===== config.mk =====
export PLATFORM = asap7
export DESIGN_NAME = keypad_scanner_flat
export DESIGN_NICKNAME = d
export VERILOG_FILES = /design/src/rtl/keypad_scanner_if.sv /design/src/rtl/keypad_scanner.sv /design/src/flat_wrapper.sv
export SDC_FILE = /design/constraint.sdc
export NUM_CORES = 1
export LEC_CHECK = 0
export ABC_AREA = 1
export BUFFER_PORTS_ARGS = -buffer_cell BUFx4_ASAP7_75t_R
export CORE_MARGIN = 1
export CORE_UTILIZATION = 55
export CORNER = BC
export CTS_CLUSTER_DIAMETER = 40
export CTS_CLUSTER_SIZE = 30
export DETAILED_ROUTE_END_ITERATION = 8
export GPL_ROUTABILITY_DRIVEN = 1
export PLACE_DENSITY_LB_ADDON = 0.12
export SKIP_LAST_GASP = 1
export SLEW_MARGIN = 5
export SYNTH_ARGS = -nofsm -noshare
export SYNTH_HDL_FRONTEND = slang
export SYNTH_SLANG_ARGS = --single-unit
export TNS_END_PERCENT = 5

===== constraint.sdc =====
# times in ps, capacitances in fF
create_clock -name clk -period 240 [get_ports clk]
set_input_delay 48 -clock clk [delete_from_list [all_inputs] [get_ports clk]]
set_output_delay 48 -clock clk [all_outputs]
set_load 2 [all_outputs]

===== src/rtl/keypad_scanner_if.sv =====
// Keypad scanner signal bundle.
//   row_n     : keypad row lines, active-low, asynchronous to the scanner clock
//   col_n     : column drive, active-low one-hot
//   row, col  : encoded index of the accepted key
//   key_valid : one-cycle strobe when a new key is accepted
//   key_held  : high from acceptance until the release is debounced
// master = scanner side, slave = keypad/consumer side.
interface keypad_scanner_if;
    logic [3:0] row_n;
    logic [3:0] col_n;
    logic [1:0] row;
    logic [1:0] col;
    logic       key_valid;
    logic       key_held;

    modport master (
        input  row_n,
        output col_n, row, col, key_valid, key_held
    );

    modport slave (
        output row_n,
        input  col_n, row, col, key_valid, key_held
    );
endinterface


===== src/rtl/keypad_scanner.sv =====
// 4x4 matrix keypad scanner with synchronizer and press/release debounce.
//   clk : system clock
//   rst : asynchronous reset, active-high
//   bus : keypad_scanner_if.master (row_n in; col_n, row, col, key_valid,
//         key_held out)
// One column is driven low at a time for SCAN_TICKS cycles. On the last tick
// the synchronized rows are sampled. A low row is debounced for
// DEBOUNCE_TICKS consecutive samples before the key is reported, and the
// release must be equally stable before scanning resumes.
module keypad_scanner #(
    parameter int SCAN_TICKS     = 27000,
    parameter int DEBOUNCE_TICKS = 270000
) (
    input  logic             clk,
    input  logic             rst,
    keypad_scanner_if.master bus
);

    localparam int MAX_TICKS = (SCAN_TICKS > DEBOUNCE_TICKS) ? SCAN_TICKS : DEBOUNCE_TICKS;
    localparam int CW        = $clog2(MAX_TICKS + 1);

    localparam logic [CW-1:0] SCAN_LAST = CW'(SCAN_TICKS - 1);
    localparam logic [CW-1:0] DEB_DONE  = CW'(DEBOUNCE_TICKS);
    localparam logic [CW-1:0] CNT_MAX   = CW'(MAX_TICKS);

    typedef enum logic [1:0] {
        SCAN,
        DEBOUNCE,
        HELD
    } state_t;

    state_t        state, state_nx;
    logic [3:0]    sync1, rs;
    logic [CW-1:0] cnt, cnt_nx, cnt_inc;
    logic [1:0]    col_idx, col_idx_nx;
    logic [1:0]    cap_row, cap_row_nx;
    logic [1:0]    row_q, row_nx;
    logic [1:0]    col_q, col_nx;
    logic          valid_q, valid_nx;
    logic          held_q, held_nx;
    logic [1:0]    first_low;

    // Lowest-index low row wins, so row 0 has highest priority.
    always_comb begin
        first_low = 2'd0;
        for (int unsigned i = 4; i > 0; i--) begin
            if (!rs[i-1]) first_low = 2'(i - 1);
        end
    end

    assign cnt_inc = (cnt == CNT_MAX) ? cnt : cnt + CW'(1);

    always_comb begin
        state_nx   = state;
        cnt_nx     = cnt;
        col_idx_nx = col_idx;
        cap_row_nx = cap_row;
        row_nx     = row_q;
        col_nx     = col_q;
        valid_nx   = 1'b0;
        held_nx    = held_q;
        case (state)
            SCAN: begin
                if (cnt == SCAN_LAST) begin
                    cnt_nx = '0;
                    if (rs != 4'b1111) begin
                        cap_row_nx = first_low;
                        state_nx   = DEBOUNCE;
                    end else begin
                        col_idx_nx = col_idx + 2'd1;
                    end
                end else begin
                    cnt_nx = cnt_inc;
                end
            end
            DEBOUNCE: begin
                // Acceptance is registered one cycle after the count completes.
                if (cnt == DEB_DONE) begin
                    row_nx   = cap_row;
                    col_nx   = col_idx;
                    valid_nx = 1'b1;
                    held_nx  = 1'b1;
                    cnt_nx   = '0;
                    state_nx = HELD;
                end else if (!rs[cap_row]) begin
                    cnt_nx = cnt_inc;
                end else begin
                    cnt_nx   = '0;
                    state_nx = SCAN;
                end
            end
            HELD: begin
                // Only the captured row matters; other rows are ignored.
                if (cnt == DEB_DONE) begin
                    held_nx    = 1'b0;
                    col_idx_nx = col_idx + 2'd1;
                    cnt_nx     = '0;
                    state_nx   = SCAN;
                end else if (rs[cap_row]) begin
                    cnt_nx = cnt_inc;
                end else begin
                    cnt_nx = '0;
                end
            end
            default: begin
                state_nx = SCAN;
                cnt_nx   = '0;
            end
        endcase
    end

    always_ff @(posedge clk or posedge rst) begin
        if (rst) begin
            sync1   <= '1;
            rs      <= '1;
            state   <= SCAN;
            cnt     <= '0;
            col_idx <= '0;
            cap_row <= '0;
            row_q   <= '0;
            col_q   <= '0;
            valid_q <= 1'b0;
            held_q  <= 1'b0;
        end else begin
            sync1   <= bus.row_n;
            rs      <= sync1;
            state   <= state_nx;
            cnt     <= cnt_nx;
            col_idx <= col_idx_nx;
            cap_row <= cap_row_nx;
            row_q   <= row_nx;
            col_q   <= col_nx;
            valid_q <= valid_nx;
            held_q  <= held_nx;
        end
    end

    assign bus.col_n     = ~(4'b0001 << col_idx);
    assign bus.row       = row_q;
    assign bus.col       = col_q;
    assign bus.key_valid = valid_q;
    assign bus.key_held  = held_q;

endmodule


===== src/flat_wrapper.sv =====
// flat-port wrapper written by rule: the top's interface ports become plain ports
module keypad_scanner_flat 
#(
    parameter int SCAN_TICKS     = 27000,
    parameter int DEBOUNCE_TICKS = 270000
)
  (clk, rst, bus_row_n, bus_col_n, bus_row, bus_col, bus_key_valid, bus_key_held);
  keypad_scanner_if bus_i ();
  input  logic clk;
  input  logic rst;
  input wire logic [$bits(bus_i.row_n)-1:0] bus_row_n;
  output wire logic [$bits(bus_i.col_n)-1:0] bus_col_n;
  output wire logic [$bits(bus_i.row)-1:0] bus_row;
  output wire logic [$bits(bus_i.col)-1:0] bus_col;
  output wire logic [$bits(bus_i.key_valid)-1:0] bus_key_valid;
  output wire logic [$bits(bus_i.key_held)-1:0] bus_key_held;
  assign bus_i.row_n = bus_row_n;
  assign bus_col_n = bus_i.col_n;
  assign bus_row = bus_i.row;
  assign bus_col = bus_i.col;
  assign bus_key_valid = bus_i.key_valid;
  assign bus_key_held = bus_i.key_held;
  keypad_scanner #(.SCAN_TICKS(SCAN_TICKS), .DEBOUNCE_TICKS(DEBOUNCE_TICKS)) u_core (.clk(clk), .rst(rst), .bus(bus_i));
endmodule

==> results of run 1 <==
sequential cells by signal, indices dropped and copies added, names as in the netlist:
signal                cells
u_core.cnt               19
u_core.bus.row            2
u_core.sync1              4
u_core.col_idx            2
u_core.bus.key_held       1
u_core.state              2
u_core.cap_row            2
u_core.rs                 4
u_core.bus.col            2
u_core.bus.key_valid      1
through the flow:
step	area (um2)	setup WS (ps)	hold WS, ps	std cells
floorplan	36.8	32.4	30.8	284
global placement	39.8	28.6	30.9	357
detailed placement	39.8	25.8	31.3	357
CTS	40.7	20.7	8.57	365
global route	40.7	14.0	6.50	365
finish	40.7	18.7	9.86	365
Yosys cell counts (all sizes together):
cell type	n	area share (%)
NOR2	54	16
AO21	6	1.5
NOR3	2	1.3
BUF	4	1.8
OR2	1	0.25
DFFASRHQN	39	42
AOI21	5	1.7
XNOR2	2	0.91
AND2	6	1.5
NAND3	7	3.6
TIEHI	1	0.12
OA21	5	1.5
XOR2	13	5.9
AND4	1	0.29
INV	44	5.8
AOI22	1	0.41
OR4	2	0.58
NAND2	43	12
AND3	2	0.50
OAI21	8	2.7
per-layer routing:
metal  GRT usage (%)  up-vias  wire (um)
M7                 0        -          0
M6                 0        0          0
M5              1.84        0          8
M4              2.30        9         38
M3              13.0       64        247
M2              14.9     1081        194
M1                 -      810          -
worst max-delay path: stages (launching register included):
cell,delay [ps]
DFFASRHQNx1,70
NAND2x2,20
NOR3x2,12
NAND2x2,18
OAI21x1,15
OAI21x1,20
NOR2x2,10
BUFx6f,24
NOR2x1,12
cells by family after synthesis:
family | count (synthesis) | synth area share (%)
AOI/OAI and AO/OA | 25 | 7.67
xor gates and xnor gates | 15 | 6.84
buffers and inverters | 48 | 7.59
DFF | 39 | 42.0
other | 1 | 0.124
and+or+nand+nor | 118 | 35.7
layout make-up:
type / count / area [um2]
Fill cell: 369 / 21.5
Multi-Input combinational cell: 158 / 17.7
Sequential cell: 39 / 14.8
Inverter: 44 / 2.04
Timing Repair Buffer: 19 / 1.94
Tie cell: 39 / 1.71
Tap cell: 58 / 1.69
Clock buffer: 7 / 0.773
Clock inverter: 1 / 0.0729
how the worst max path moves through the flow:
stage / start / endpoint / slack [ps] / cells after the start
floorplan: u_core.cnt[12] / u_core.cnt[10] / 32 / 9
global placement: u_core.cnt[8] / u_core.cnt[18] / 29 / 8
detailed placement: u_core.cnt[8] / u_core.cnt[18] / 26 / 8
CTS: u_core.cnt[8] / u_core.cnt[18] / 21 / 8
global route: u_core.cnt[8] / u_core.cnt[18] / 14 / 8
finish: u_core.cnt[8] / u_core.cnt[18] / 19 / 8
power by group through the flow:
stage | logic [uW] | registers [uW] | clock network (uW)
final | 19.3 | 153 | 160
after global routing | 20.8 | 154 | 169
after CTS | 19.1 | 153 | 163
after detailed placement | 19.1 | 158 | 0
after global placement | 18.9 | 158 | 0
after floorplan | 13.9 | 158 | 0
==> results.toml, run 1 <==
[synthesis]
yosysUniqueCellTypes = 28
ys_seq_area_share_pct = 42.0
synthCells = 246
ys_ff_latch = 39
synth.cell_area_um2 = 35.2
avgSynthCellArea_um2 = 0.143
yosysWarningCount = 1

[setup_path]
ff2ff_path_depth = 8
crit_type = "reg2reg"
worstReg2RegEnd = "u_core.cnt[18]"
startpoint_type = "flip-flop"
cp-end-kind = "flip-flop"
ff2ff_setup_slack_ps = 19
cp.arrival_ps = 247
worstPathRequired_ps = 266
cp_max_fo = 17
r2r-start = "u_core.cnt[8]"

[finish]
drive_gt1_share_pct = 26.7
areaGrowthSynthToFinish_pct = 15.7
nets = 312
final_common_cell = "INVx1"
diodes = 0
fin_util_pct = 65.4
final_cell_mix = "INVx1, DFFASRHQNx1, TIEHIx1, NAND2x1, NOR2x1"

[cts]
clock_latency_ps = 39
path_clk_slew_ps = 27
post_cts_resized = 0
cts_setup_buffers = 0
clockRootBuffer = "BUFx2"
cts_tree = "done"
cts_hold_buf = 0
cts_buffer_depth = 2
cts_made_buffers = 5
htreeDepth = 2
numClockSinks = 39

[placement]
gp_congestion = 0.556
hpwl_um = 388
port_buffers = 15

[route]
wl_um = 488
drt_iter0_markers = 15
drt_first_pass_iters = 2
wl_per_cell_um = 1.34
final_antenna_net_count = 0
dr_total_vias = 1964
drc = 0
viasPerCell = 5.38

[grt]
grt_pass1_wl_um = 832
grt_max_degree = 18
globalRoute.totalOverflow = 0
grt_pass1_vias = 1881
track_usage_pct = 6.58

[power_and_ir_drop]
p_comb_share_pct = 5.8
p_seq_share_pct = 46.1
powerDensity_mw_per_mm2 = 8180
intPower_uw = 235
p_clk_share_pct = 48.1
leakage_uw = 0.0207
power_uw = 333
p_sw_uw = 97.9
ir_worst_vdd_mv = 2.95
switching_share_pct = 29.4

[die]
die-area_um2 = 99.9
die_h_um = 10.0
dieWidth_um = 10.0
core-area_um2 = 62.2
initial_core_util_pct = 56.6
rows = 29
io_pins = 16

[timing]
fin_skew_ps = 3.98
setup_tns_ps = 0
hold_viol = 0
finalCriticalPeriod_ps = 221
max_freq_mhz = 4520
slew_violations = 0
setup_viol = 0
period_share_pct = 92.2
rsz0062_at_grt = "no"
maxSlewHeadroom_pct = 76.6
worstMarginPinSlew_ps = 74.9

[job]
drv_cap = 0

[outcome]
outcome = "completed"

[hold_path]
holdPathStages = 1
hold_path_class = "in2reg"
holdCritStartpoint = "bus_row_n[1]"
holdPathEnd = "u_core.sync1[1]"
Note: power is estimated with default switching activity, not from simulation.
==> run 2, diff against run 1 <==
--- a/config.mk
+++ b/config.mk
@@ -15,6 +15,7 @@
 export DETAILED_ROUTE_END_ITERATION = 8
 export GPL_ROUTABILITY_DRIVEN = 1
 export PLACE_DENSITY_LB_ADDON = 0.12
+export RECOVER_POWER = 25
 export SKIP_LAST_GASP = 1
 export SLEW_MARGIN = 5
 export SYNTH_ARGS = -nofsm -noshare
==> results.toml, run 2 (synthesis results as in run 1) <==
[finish]
areaGrowthSynthToFinish_pct = 15.6
largest_reg_flops = 19
drive_gt1_share_pct = 26.7
largestRegisters = "u_core.cnt (19), u_core.rs (4), u_core.sync1 (4)"
final_common_cell = "INVx1"
top_register = "u_core.cnt"
final_cell_mix = "INVx1, DFFASRHQNx1, TIEHIx1, NAND2x1, NOR2x1"
nets = 312
diodes = 0
fin_util_pct = 65.4
fillCellCount = 370

[grt]
grt_pass1_wl_um = 832
globalRoute.totalOverflow = 0
track_usage_pct = 6.58
grt_pass1_vias = 1881
grt_max_degree = 18

[route]
wl_um = 480
route.m4.wl_um = 37
viasPerCell = 5.33
drt_first_pass_iters = 4
wl_m2_um = 189
dr_total_vias = 1945
drc = 0
drt_iter0_markers = 24
final_antenna_net_count = 0
wl_m3_um = 245
wl_per_cell_um = 1.32

[placement]
gp_congestion = 0.556
port_buffers = 15
dp_slack_ps = 25.8
hpwl_um = 388

[timing]
slew_violations = 0
fin_skew_ps = 3.98
setup_viol = 0
hold_viol = 0
period_share_pct = 92.0
worstMarginPinSlew_ps = 74.9
maxSlewHeadroom_pct = 76.6
setup_slack_ps = 19.3
setup_tns_ps = 0
finalCriticalPeriod_ps = 221
max_freq_mhz = 4530
rsz0062_at_grt = "no"

[power_and_ir_drop]
ir_worst_vdd_mv = 2.94
switching_share_pct = 29.3
leakage_uw = 0.0206
power_uw = 332
powerDensity_mw_per_mm2 = 8160
intPower_uw = 234
p_seq_share_pct = 46.2
p_clk_share_pct = 48.0
p_comb_share_pct = 5.7
p_sw_uw = 97.3

[cts]
cts_made_buffers = 5
clockRootBuffer = "BUFx2"
htreeDepth = 2
path_clk_slew_ps = 27
cts_buffer_depth = 2
clock_latency_ps = 39
cts_hold_buf = 0
numClockSinks = 39
cts_setup_buffers = 0
cts_tree = "done"
post_cts_resized = 0

[die]
die_h_um = 10.0
dieWidth_um = 10.0
io_pins = 16
core-area_um2 = 62.2
rows = 29
initial_core_util_pct = 56.6
die-area_um2 = 99.9

[setup_path]
cp.arrival_ps = 246
crit_path_top_delay_cell = "DFFASRHQNx1"
cp_max_fo = 17
cp-end-kind = "flip-flop"
startpoint_type = "flip-flop"
worstPathRequired_ps = 266
crit_chain = "NAND2x2, NOR3x2, NAND2x2, OAI21x1, OAI21x1, NOR2x2, BUFx6f, NOR2x1"
crit_path_max_incr_delay_ps = 70
crit_type = "reg2reg"

[job]
drv_cap = 0

[outcome]
outcome = "completed"

[hold_path]
hold_path_class = "in2reg"
[run 2: changes by cell type in the layout (fill, tap and decap cells not counted)]
cell / before / now
BUFx2: 5 / 6
BUFx3: 3 / 2
[run 2: cell type report]
class | count | area, um2 | share of cell area, %
Clock buffer | 7 | 0.773 | 1.90
Clock inverter | 1 | 0.0729 | 0.179
Inverter | 44 | 2.04 | 5.02
Multi-Input combinational cell | 158 | 17.7 | 43.5
Sequential cell | 39 | 14.8 | 36.4
Tap cell | 58 | 1.69 | 4.16
Tie cell | 39 | 1.71 | 4.20
Timing Repair Buffer | 19 | 1.92 | 4.73
[run 2: final timing paths]
path / from / endpoint / slack, ps / cells past startpoint
worst min-delay path: bus_row_n[1] / u_core.sync1[1] / 10 / 1
worst max register to register: u_core.cnt[8] / u_core.cnt[18] / 19 / 8
max in group asynchronous: rst / u_core.cnt[15] / 153 / 3
worst max-delay path: u_core.cnt[8] / u_core.cnt[18] / 19 / 8
min in group asynchronous: rst / u_core.sync1[0] / 33 / 2
worst min register to register: u_core.sync1[2] / u_core.rs[2] / 31 / 1
[run 2: power groups by stage]
stage	Sequential, uW	Clock [uW]	Combinational (uW)
after detailed placement	158	0	19.1
after floorplan	158	0	13.9
final	153	159	19.1
after global routing	154	169	20.6
after CTS	153	163	19.1
after global placement	158	0	18.9
[run 2: worst max-delay path: cells and delay by family (launching register included)]
| kind | cells | cell delay (ps) |
|---|---|---|
| AND/OR/NAND/NOR | 5 | 72 |
| flip-flops | 1 | 70 |
| buffers and inverters | 1 | 25 |
| AO/OA/AOI/OAI | 2 | 35 |
[run 2: through the flow]
stage	cell area (um2)	hold slack, ps	std cells
floorplan	36.8	30.8	284
global placement	39.8	30.9	357
detailed placement	39.8	31.3	357
CTS	40.7	8.57	365
global route	40.7	6.50	365
finish	40.7	9.87	365
[run 2: metal layers]
| layer | vias up | track usage, % | part of all wire, % |
|---|---|---|---|
| M1 | 810 | - | - |
| M2 | 1064 | 14.9 | 39 |
| M3 | 62 | 13.0 | 51 |
| M4 | 9 | 2.30 | 7.7 |
| M5 | 0 | 1.84 | 1.7 |
| M6 | 0 | 0 | 0 |
| M7 | - | 0 | 0 |
==> run 3, diff against run 2 <==
--- a/config.mk
+++ b/config.mk
@@ -5,7 +5,6 @@
 export SDC_FILE = /design/constraint.sdc
 export NUM_CORES = 1
 export LEC_CHECK = 0
-export ABC_AREA = 1
 export BUFFER_PORTS_ARGS = -buffer_cell BUFx4_ASAP7_75t_R
 export CORE_MARGIN = 1
 export CORE_UTILIZATION = 55
==> results.toml, run 3 <==
[grt]
track_usage_pct = 6.63
grt_pass1_wl_um = 746
grt_max_degree = 14
grtUsagem3_pct = 12.4
top_usage_layer = "M2"
m2_usage_pct = 16.0
grt_pass1_vias = 1709
globalRoute.totalOverflow = 0
grt.m4_usage_pct = 2.31

[timing]
hold_viol = 0
fin_skew_ps = 3.61
rsz0062_at_grt = "no"
setup_viol = 0
finalCriticalPeriod_ps = 227
max_freq_mhz = 4400
worstMarginPinSlew_ps = 48.2
maxSlewHeadroom_pct = 84.9
slew_violations = 0
setup_tns_ps = 0
period_share_pct = 94.7

[synthesis]
synth.cell_area_um2 = 29.0
ys_seq_area_share_pct = 50.9
avgSynthCellArea_um2 = 0.154
synth_top_cell_area_share_pct = 50.9
synth.top_cells.by_area = "DFFASRHQNx1, NAND2x1, INVx1"
yosysUniqueCellTypes = 32
synth_top_cells_by_count = "DFFASRHQNx1, INVx1, NAND2x1, AND3x1, OR2x2"
ys_ff_latch = 39
synthCells = 189
synth_most_common_cell = "DFFASRHQNx1"
synth_top_area_cell = "DFFASRHQNx1"
ys.flop_type = "DFFASRHQNx1"
yosysWarningCount = 1
ys_async_sr_fraction_pct = 100

[power_and_ir_drop]
p_seq_share_pct = 46.9
p_clk_share_pct = 32.2
power_uw = 496
leakage_uw = 0.0182
powerDensity_mw_per_mm2 = 14100
p_sw_uw = 164
ir_worst_vdd_mv = 2.95
p_comb_share_pct = 20.9
intPower_uw = 332
switching_share_pct = 33.0

[die]
dieWidth_um = 9.26
rows = 26
io_pins = 16
core-area_um2 = 50.8
die_h_um = 9.26
initial_core_util_pct = 57.1
die-area_um2 = 85.8

[cts]
cts_setup_buffers = 0
path_clk_slew_ps = 27
clock_latency_ps = 39
cts_tree = "done"
cts_hold_buf = 0
htreeDepth = 2
post_cts_resized = 0
numClockSinks = 39
cts_made_buffers = 5
clockRootBuffer = "BUFx2"
cts_buffer_depth = 2

[route]
drc = 0
drt_first_pass_iters = 4
drt_iter0_markers = 28
final_antenna_net_count = 0
dr_total_vias = 1895
wl_um = 438
viasPerCell = 6.13
wl_per_cell_um = 1.42

[finish]
largest_reg_flops = 19
nets = 262
drive_gt1_share_pct = 30.7
final_cell_mix = "DFFASRHQNx1, TIEHIx1, INVx1, NAND2x1, BUFx4"
top_register = "u_core.cnt"
areaGrowthSynthToFinish_pct = 20.7
largestRegisters = "u_core.cnt (19), u_core.rs (4), u_core.sync1 (4)"
fillCellCount = 274
diodes = 0
final_design_area_no_fill_um2 = 35.0

[setup_path]
cp_max_fo = 10
r2r-start = "u_core.cnt[11]"
startpoint = "u_core.cnt[11]"
startpoint_type = "flip-flop"
cp-end-kind = "flip-flop"
cp-endpoint = "u_core.cnt[8]"
worstReg2RegEnd = "u_core.cnt[8]"
ff2ff_setup_slack_ps = 13
worstPathRequired_ps = 276
crit_type = "reg2reg"
cp.arrival_ps = 264
ff2ff_path_depth = 6

[placement]
gp_congestion = 0.522
dpl_cell_area_um2 = 34.2
port_buffers = 15
hpwl_um = 344

[job]
drv_cap = 0

[outcome]
outcome = "completed"

[hold_path]
hold_path_class = "in2reg"
-- run 3: worst min path at each step --
stage,end,cells after the start,start
after floorplan,u_core.rs[0],1,u_core.sync1[0]
after global placement,u_core.rs[2],1,u_core.sync1[2]
after detailed placement,u_core.rs[2],1,u_core.sync1[2]
after CTS,u_core.sync1[1],1,bus_row_n[1]
after global routing,u_core.sync1[1],1,bus_row_n[1]
final,u_core.sync1[1],1,bus_row_n[1]
-- run 3: worst max-delay path: stages, from the launching register on --
cell and delay [ps]:
DFFASRHQNx1 46, OR3x1 29, OR4x2 40, OR3x2 27
AO221x1 39, BUFx6f 23, AND2x4 16
-- run 3: cells by family after synthesis --
group                  share of synthesized area [%]
AND/OR/NAND/NOR                                 28.0
flip-flops                                      50.9
buffers and inverters                           6.33
AO/OA/AOI/OAI                                   11.8
XOR/XNOR                                        2.76
other                                          0.151
-- run 3: cell type report --
cell class,instances,area (um2),area share (%)
clock buffer,7,0.773,2.21
clock inverter,1,0.0729,0.208
inverter,26,1.14,3.25
multi-input combinational,117,12.4,35.3
sequential,39,14.8,42.2
tap,52,1.52,4.33
tie,39,1.71,4.87
timing repair buffer,28,2.68,7.66
-- run 3: layer usage --
metal	share of wire [%]	wire length [um]
M2	40	175
M3	47	206
M4	11	47
M5	2.3	10
M6	0	0
M7	0	0
-- run 3: power groups by stage --
stage / clock (uW) / combinational, uW / sequential [uW]
global placement: 0 / 103 / 237
CTS: 160 / 104 / 232
floorplan: 0 / 83.2 / 236
global route: 168 / 109 / 234
finish: 160 / 104 / 232
detailed placement: 0 / 104 / 238
-- run 3: stage by stage --
| step | utilization, % | instances | hold WS, ps | setup WS (ps) |
|---|---|---|---|---|
| 3_3_place_gp | 67.4 | 301 | 31.1 | 20.2 |
| 5_1_grt | 69.0 | 309 | 6.93 | 9.22 |
| 4_1_cts | 69.1 | 309 | 9.38 | 15.7 |
| 2_1_floorplan | - | 227 | 30.8 | 15.3 |
| 6_report | 69.0 | 309 | 9.71 | 12.6 |
| 3_5_place_dp | 67.4 | 301 | 31.4 | 19.8 |
